File: src/rtl/pid_mac_seq.sv
// rtl/pid_mac_seq.sv - multi-channel PID/IIR controller on one shared time-multiplexed MAC
// Optional anti-windup history freeze: define PID_ANTIWINDUP_EN.

module pid_mac_seq #(
  parameter int ADC_BITWIDTH = 8,
  parameter int REG_BITWIDTH = 8,
  parameter int COEF_FRAC    = 4,
  parameter int OUT_FRAC     = 4,
  parameter int NUM_CH       = 2
) (
  input  logic                                clk_i,
  input  logic                                rst_i,
  input  logic                                clk_en_PID_i,
  input  logic [NUM_CH*ADC_BITWIDTH-1:0]      ADC_value_i,
  input  logic [NUM_CH*ADC_BITWIDTH-1:0]      SET_value_i,
  input  logic [REG_BITWIDTH-1:0]             a1_reg_i,
  input  logic [REG_BITWIDTH-1:0]             a0_reg_i,
  input  logic [REG_BITWIDTH-1:0]             b0_reg_i,
  input  logic [REG_BITWIDTH-1:0]             b1_reg_i,
  input  logic [REG_BITWIDTH-1:0]             b2_reg_i,
  output logic [NUM_CH*(ADC_BITWIDTH+1)-1:0]  out_Val_o,
  output logic                                busy_o,
  output logic                                done_o,
  output logic                                overrun_o
);

  localparam int E_W   = ADC_BITWIDTH + 1;
  localparam int Y_W   = ADC_BITWIDTH + 1 + OUT_FRAC;
  localparam int ACC_W = REG_BITWIDTH + Y_W + 3;
  localparam int P_W   = REG_BITWIDTH + Y_W;
  localparam int CH_W  = (NUM_CH > 1) ? $clog2(NUM_CH) : 1;

  localparam logic signed [Y_W-1:0]   Y_MAX   = {1'b0, {(Y_W-1){1'b1}}};
  localparam logic signed [Y_W-1:0]   Y_MIN   = {1'b1, {(Y_W-1){1'b0}}};
  localparam logic signed [ACC_W-1:0] Y_MAX_A = {{(ACC_W-Y_W){1'b0}}, Y_MAX};
  localparam logic signed [ACC_W-1:0] Y_MIN_A = {{(ACC_W-Y_W){1'b1}}, Y_MIN};
  localparam logic [CH_W-1:0]         CH_LAST = CH_W'(NUM_CH - 1);

  typedef enum logic [1:0] {S_IDLE, S_MAC, S_WB, S_DONE} state_t;

  state_t state_q, state_d;

  logic [CH_W-1:0] ch_q, ch_d;
  logic [2:0]      tap_q, tap_d;
  logic signed [ACC_W-1:0] acc_q, acc_d;

  logic [NUM_CH*ADC_BITWIDTH-1:0] adc_q, adc_d, set_q, set_d;
  logic signed [REG_BITWIDTH-1:0] a1_q, a1_d, a0_q, a0_d, b0_q, b0_d, b1_q, b1_d, b2_q, b2_d;

  logic signed [E_W-1:0] e1_q [NUM_CH];
  logic signed [E_W-1:0] e1_d [NUM_CH];
  logic signed [E_W-1:0] e2_q [NUM_CH];
  logic signed [E_W-1:0] e2_d [NUM_CH];
  logic signed [Y_W-1:0] y1_q [NUM_CH];
  logic signed [Y_W-1:0] y1_d [NUM_CH];
  logic signed [Y_W-1:0] y2_q [NUM_CH];
  logic signed [Y_W-1:0] y2_d [NUM_CH];

  logic [NUM_CH*E_W-1:0] out_q, out_d;
  logic                  overrun_q, overrun_d;

  logic [ADC_BITWIDTH-1:0] set_sel, adc_sel;
  logic signed [E_W-1:0]   e_cur;

  logic signed [REG_BITWIDTH-1:0] coef_m;
  logic signed [Y_W-1:0]          opnd_m;
  logic                           sub_m;
  logic signed [P_W-1:0]          prod;
  logic signed [ACC_W-1:0]        prod_ext, acc_base, acc_mac;

  logic signed [ACC_W-1:0] acc_shr;
  logic                    sat_hi, sat_lo, freeze;
  logic signed [Y_W-1:0]   y_new;
  logic signed [E_W-1:0]   y_out;

  // ---------------- FSM: state register ----------------
  always_ff @(posedge clk_i or posedge rst_i) begin
    if (rst_i) begin
      state_q <= S_IDLE;
    end else begin
      state_q <= state_d;
    end
  end

  // ---------------- FSM: next state ----------------
  always_comb begin
    state_d = state_q;
    case (state_q)
      S_IDLE:  if (clk_en_PID_i) state_d = S_MAC;
      S_MAC:   if (tap_q == 3'd4) state_d = S_WB;
      S_WB:    state_d = (ch_q == CH_LAST) ? S_DONE : S_MAC;
      S_DONE:  state_d = S_IDLE;
      default: state_d = S_IDLE;
    endcase
  end

  // ---------------- FSM: outputs ----------------
  always_comb begin
    busy_o = 1'b0;
    done_o = 1'b0;
    case (state_q)
      S_MAC, S_WB: busy_o = 1'b1;
      S_DONE:      done_o = 1'b1;
      default: ;
    endcase
  end

  // Error of the channel being processed, from the snapshot taken at the strobe
  always_comb begin
    set_sel = set_q[ch_q*ADC_BITWIDTH +: ADC_BITWIDTH];
    adc_sel = adc_q[ch_q*ADC_BITWIDTH +: ADC_BITWIDTH];
    e_cur   = $signed({1'b0, set_sel}) - $signed({1'b0, adc_sel});
  end

  // Feedback taps subtract the product so a coefficient of -2^(W-1) never needs negating
  always_comb begin
    coef_m = b2_q;
    opnd_m = {e_cur, {OUT_FRAC{1'b0}}};
    sub_m  = 1'b0;
    case (tap_q)
      3'd1: begin
        coef_m = b1_q;
        opnd_m = {e1_q[ch_q], {OUT_FRAC{1'b0}}};
      end
      3'd2: begin
        coef_m = b0_q;
        opnd_m = {e2_q[ch_q], {OUT_FRAC{1'b0}}};
      end
      3'd3: begin
        coef_m = a1_q;
        opnd_m = y1_q[ch_q];
        sub_m  = 1'b1;
      end
      3'd4: begin
        coef_m = a0_q;
        opnd_m = y2_q[ch_q];
        sub_m  = 1'b1;
      end
      default: ;
    endcase
    prod     = P_W'(coef_m) * P_W'(opnd_m);
    prod_ext = {{(ACC_W-P_W){prod[P_W-1]}}, prod};
    acc_base = (tap_q == 3'd0) ? '0 : acc_q;
    acc_mac  = sub_m ? (acc_base - prod_ext) : (acc_base + prod_ext);
  end

  always_comb begin
    acc_shr = acc_q >>> COEF_FRAC;
    sat_hi  = (acc_shr > Y_MAX_A);
    sat_lo  = (acc_shr < Y_MIN_A);
    if (sat_hi) begin
      y_new = Y_MAX;
    end else if (sat_lo) begin
      y_new = Y_MIN;
    end else begin
      y_new = acc_shr[Y_W-1:0];
    end
    y_out = y_new[Y_W-1:OUT_FRAC];
`ifdef PID_ANTIWINDUP_EN
    freeze = (sat_hi && (y1_q[ch_q] == Y_MAX)) || (sat_lo && (y1_q[ch_q] == Y_MIN));
`else
    freeze = 1'b0;
`endif
  end

  always_comb begin
    ch_d      = ch_q;
    tap_d     = tap_q;
    acc_d     = acc_q;
    adc_d     = adc_q;
    set_d     = set_q;
    a1_d      = a1_q;
    a0_d      = a0_q;
    b0_d      = b0_q;
    b1_d      = b1_q;
    b2_d      = b2_q;
    e1_d      = e1_q;
    e2_d      = e2_q;
    y1_d      = y1_q;
    y2_d      = y2_q;
    out_d     = out_q;
    overrun_d = overrun_q | (clk_en_PID_i && (state_q != S_IDLE));
    case (state_q)
      S_IDLE: begin
        if (clk_en_PID_i) begin
          adc_d = ADC_value_i;
          set_d = SET_value_i;
          a1_d  = a1_reg_i;
          a0_d  = a0_reg_i;
          b0_d  = b0_reg_i;
          b1_d  = b1_reg_i;
          b2_d  = b2_reg_i;
          ch_d  = '0;
          tap_d = '0;
        end
      end
      S_MAC: begin
        acc_d = acc_mac;
        tap_d = (tap_q == 3'd4) ? 3'd0 : tap_q + 3'd1;
      end
      S_WB: begin
        out_d[ch_q*E_W +: E_W] = y_out;
        if (!freeze) begin
          e2_d[ch_q] = e1_q[ch_q];
          e1_d[ch_q] = e_cur;
          y2_d[ch_q] = y1_q[ch_q];
          y1_d[ch_q] = y_new;
        end
        tap_d = 3'd0;
        if (ch_q != CH_LAST) ch_d = ch_q + CH_W'(1);
      end
      default: ;
    endcase
  end

  always_ff @(posedge clk_i or posedge rst_i) begin
    if (rst_i) begin
      ch_q      <= '0;
      tap_q     <= '0;
      acc_q     <= '0;
      adc_q     <= '0;
      set_q     <= '0;
      a1_q      <= '0;
      a0_q      <= '0;
      b0_q      <= '0;
      b1_q      <= '0;
      b2_q      <= '0;
      out_q     <= '0;
      overrun_q <= 1'b0;
      for (int i = 0; i < NUM_CH; i++) begin
        e1_q[i] <= '0;
        e2_q[i] <= '0;
        y1_q[i] <= '0;
        y2_q[i] <= '0;
      end
    end else begin
      ch_q      <= ch_d;
      tap_q     <= tap_d;
      acc_q     <= acc_d;
      adc_q     <= adc_d;
      set_q     <= set_d;
      a1_q      <= a1_d;
      a0_q      <= a0_d;
      b0_q      <= b0_d;
      b1_q      <= b1_d;
      b2_q      <= b2_d;
      out_q     <= out_d;
      overrun_q <= overrun_d;
      e1_q      <= e1_d;
      e2_q      <= e2_d;
      y1_q      <= y1_d;
      y2_q      <= y2_d;
    end
  end

  assign out_Val_o = out_q;
  assign overrun_o = overrun_q;

endmodule

File: config.mk
export PLATFORM = asap7
export DESIGN_NAME = pid_mac_seq
export DESIGN_NICKNAME = d
export VERILOG_FILES = /design/src/rtl/pid_mac_seq.sv
export SDC_FILE = /design/constraint.sdc
export NUM_CORES = 1
export LEC_CHECK = 0
export ABC_AREA = 1
export ABC_CLOCK_PERIOD_IN_PS = 850
export CORE_MARGIN = 0.75
export CORE_UTILIZATION = 30
export CORNER = BC
export DETAILED_ROUTE_END_ITERATION = 12
export DONT_BUFFER_PORTS = 1
export PLACE_DENSITY = 0.6
export RECOVER_POWER = 50
export SETUP_SLACK_MARGIN = 15.0
export SLEW_MARGIN = 0
export SYNTH_ARGS = -nofsm -noshare
export SYNTH_HDL_FRONTEND = slang
export SYNTH_SLANG_ARGS = --single-unit
File: constraint.sdc
# times in ps, capacitances in fF
create_clock -name clk_i -period 850 [get_ports clk_i]
set_input_delay 42.5 -clock clk_i [delete_from_list [all_inputs] [get_ports clk_i]]
set_output_delay 42.5 -clock clk_i [all_outputs]
set_load 1 [all_outputs]
==> flow_metrics.env <==
export IMPL_unrepaired_setup_endpoints_after_global_routing="true"
export IMPL_die_height_um=30.5
export IMPL_final_net_count=2623
export IMPL_worst_ep_required_time_ps=898
export IMPL_worst_slew_pin_transition_ps=408
export IMPL_postSynth_asyncResetShare_pct=100
export IMPL_avgViaCountPerCell=6.63
export IMPL_number_of_buffers_inserted_by_port_buffering=0
export IMPL_skew_ps=6.10
export IMPL_global_route_usage_m3_pct=15.7
export IMPL_finalCritPeriodShare_pct=96.8
export IMPL_ctsHtreeMaxLevel=1
export IMPL_num_rows=107
export IMPL_grt_ovfl_total=0
export IMPL_worst_hold_slack_ps=3.63
export IMPL_failed_checks="max-capacitance violations, max-slew violations"
export IMPL_die_w_um=30.5
export IMPL_timing_hold_violations_final=0
export IMPL_m4_usage_pct=1.35
export IMPL_grt_util_all_layers_pct=7.25
export IMPL_layout_drive_gt1_share_pct=27.1
export IMPL_synth_cell_area_um2=252
export IMPL_final_setup_tns_ps=0
export IMPL_numClockSinks=209
export IMPL_critical_path_max_stage_delay_ps=54
export IMPL_critical_path_startpoint_type="flop"
export IMPL_setup_failing_eps_final=0
export IMPL_max_cap_violations=1
export IMPL_crit_path_end_kind="flop"
export IMPL_post_route_drc=0
export IMPL_critPathSlowestCell="DFFASRHQNx1"
export IMPL_numCtsBuffers=14
export IMPL_r2r_worst_path_cells=43
export IMPL_fmax_mhz=1220
export IMPL_worstPathMaxFanout=8
export IMPL_antenna_left=0
export IMPL_deepest_clock_path_buffer_count=3
export IMPL_synth_top_flop_cell="DFFASRHQNx1"
export IMPL_num_io_pins=96
export IMPL_maxSlewHeadroom_pct=-27.5
export IMPL_min_tclk_post_route_ps=823
export IMPL_m3_length_um=2960
export IMPL_dp_cells=2457
export IMPL_wl_m2_um=2140
export IMPL_hold_class="input port to flop"
export IMPL_library_cell_appearing_most_often_on_the_critical_path="OAI21x1"
export IMPL_gpl_final_weighted_congestion=0.588
export IMPL_yosysSeqAreaShare_pct=31.5
export IMPL_worst_ep_arrival_time_ps=871
export IMPL_design_die_area_um2=928
export IMPL_cts_root_buf="BUFx8"
export IMPL_drt_iter0_drc=394
export IMPL_timing_hold_worst_path_depth=3
export IMPL_detailroute_wirelength_m4_um=447
export IMPL_antenna_cells=0
export IMPL_critical_path_depth=43
export IMPL_pin_count_of_the_biggest_net_entering_global_routing=90
export IMPL_aggregate_routed_wire_length_um=5680
export IMPL_clkTransAtPathRegs_ps=14
export IMPL_critical_setup_path_class="flop to flop"
export IMPL_register_bit_total_from_synthesis=209
export IMPL_timing_max_transition_violations_final=60
export IMPL_drt_wirelength_per_cell_um=2.07
export IMPL_ys_warnings_count=1
export IMPL_clock_latency_ps=64
export IMPL_globalRoutem2Util_pct=16.7
export IMPL_status="finished with violations"
export IMPL_core_area_um2=836
export IMPL_grt_busiest_layer="M2"
export IMPL_worst_path_buf_inv=12
export IMPL_post_dp_hpwl_um=4310
export IMPL_grt_first_pass_wirelength_um=8820
export IMPL_path_delay_family="compound AO/OA/AOI/OAI gates"
export IMPL_area_delta_synth_final_pct=18.1
export IMPL_clock_tree_from_tritoncts="done"
export IMPL_initial_core_util_pct=30.1
export IMPL_final_cells=2746
export IMPL_fill_cells=3866
export IMPL_first_global_vias=16900
export IMPL_synthCells=2004
export IMPL_drt_first_pass_iters=4
export IMPL_average_footprint_of_a_synthesized_cell_um2=0.126
export IMPL_vias=18200
export IMPL_synth_cell_type_count=46
-- final timing paths --
check	start	to	slack, ps
max in group asynchronous	rst_i	ch_q	423
max reg2reg	ch_q	acc_q[21]	27
min	a0_reg_i[3]	a0_q[3]	4
min in group asynchronous	rst_i	set_q[9]	71
max	ch_q	acc_q[21]	27
min reg2reg	overrun_o	overrun_o	38
-- cells in the mapped netlist, types with 22 or more instances --
cell	n	area share [%]
FAx1	78	6.3
INVx1	315	5.5
AO21x1	251	8.7
AND2x2	67	2.3
AOI21x1	89	4.1
OA21x2	67	2.7
NOR2x1	270	9.4
DFFASRHQNx1	209	31
AND3x1	47	1.6
BUFx2	66	1.9
OAI21x1	113	5.2
NAND3x1	22	1.4
NAND2x1	190	6.6
XOR2x2	65	4.1
-- registers in the layout, summed over array words and instances (netlist names), 16 cells and up --
| name | count |
|---|---|
| acc_q | 24 |
| adc_q | 16 |
| out_Val_o | 18 |
| e2_q | 18 |
| y1_q | 26 |
| set_q | 16 |
| e1_q | 18 |
| y2_q | 26 |
-- tightest hold or removal path, cell delays in order --
cell	delay, ps
BUFx2	12
AND3x1	11
AO21x1	13
-- per-layer routing --
| layer | vias to the layer above | part of all wire (%) |
|---|---|---|
| M7 | - | 0 |
| M6 | 0 | 0 |
| M5 | 0 | 2.3 |
| M4 | 86 | 7.9 |
| M3 | 888 | 52 |
| M2 | 10300 | 38 |
| M1 | 6905 | - |
-- stage by stage --
step / cell area [um2] / utilization [%] / setup slack, ps
2_1_floorplan: 262 / - / 3.10
3_3_place_gp: 268 / 32.1 / -9.38
3_5_place_dp: 268 / 32.1 / -17.9
4_1_cts: 288 / 34.4 / 15.1
5_1_grt: 297 / 35.6 / -3.61
6_report: 297 / 35.6 / 27.1
-- kinds of logic (layout without fill, tap and decap cells) --
logic type	count (synthesis)	count (layout)	synth area share (%)
simple gates	660	660	25.2
compound gates	565	565	23.4
buf+inv	408	674	8.38
flops	209	209	31.5
fa+ha+maj	83	83	6.59
xor+xnor	78	78	4.98
other cells	1	209	0.0174
-- final cells by class --
class                      instances  area, um2  share of cell area [%]
inverter                         331       15.0                    5.05
tap                              268       7.81                    2.63
clock inverter                     6       1.09                   0.368
timing repair buffer             319       27.0                    9.07
tie                              209       9.14                    3.07
multi-input combinational       1386        153                    51.5
clock buffer                      18       4.91                    1.65
sequential                       209       79.2                    26.6
-- cell usage in the layout, fill, tap and decap left out, types with 65 or more instances in the layout --
cell,count
INVx1,304
BUFx2,152
OAI21x1,113
NOR2x1,260
DFFASRHQNx1,209
BUFx3,148
AO21x1,245
AOI21x1,89
OA21x2,67
TIEHIx1,209
XOR2x2,65
NAND2x1,175
FAx1,78
-- what timing repair did --
action	4_1_cts	5_1_grt
hold endpoints to repair	107	12
resized for setup	10	39
cloned	0	2
endpoints found under the setup margin	7	8
setup buffers	35	79
hold buffers	138	11
pin swaps	38	101
Power is left out: the tool's default activity adds up to more than one toggle a clock period on the data nets, which glitch-free logic cannot reach.
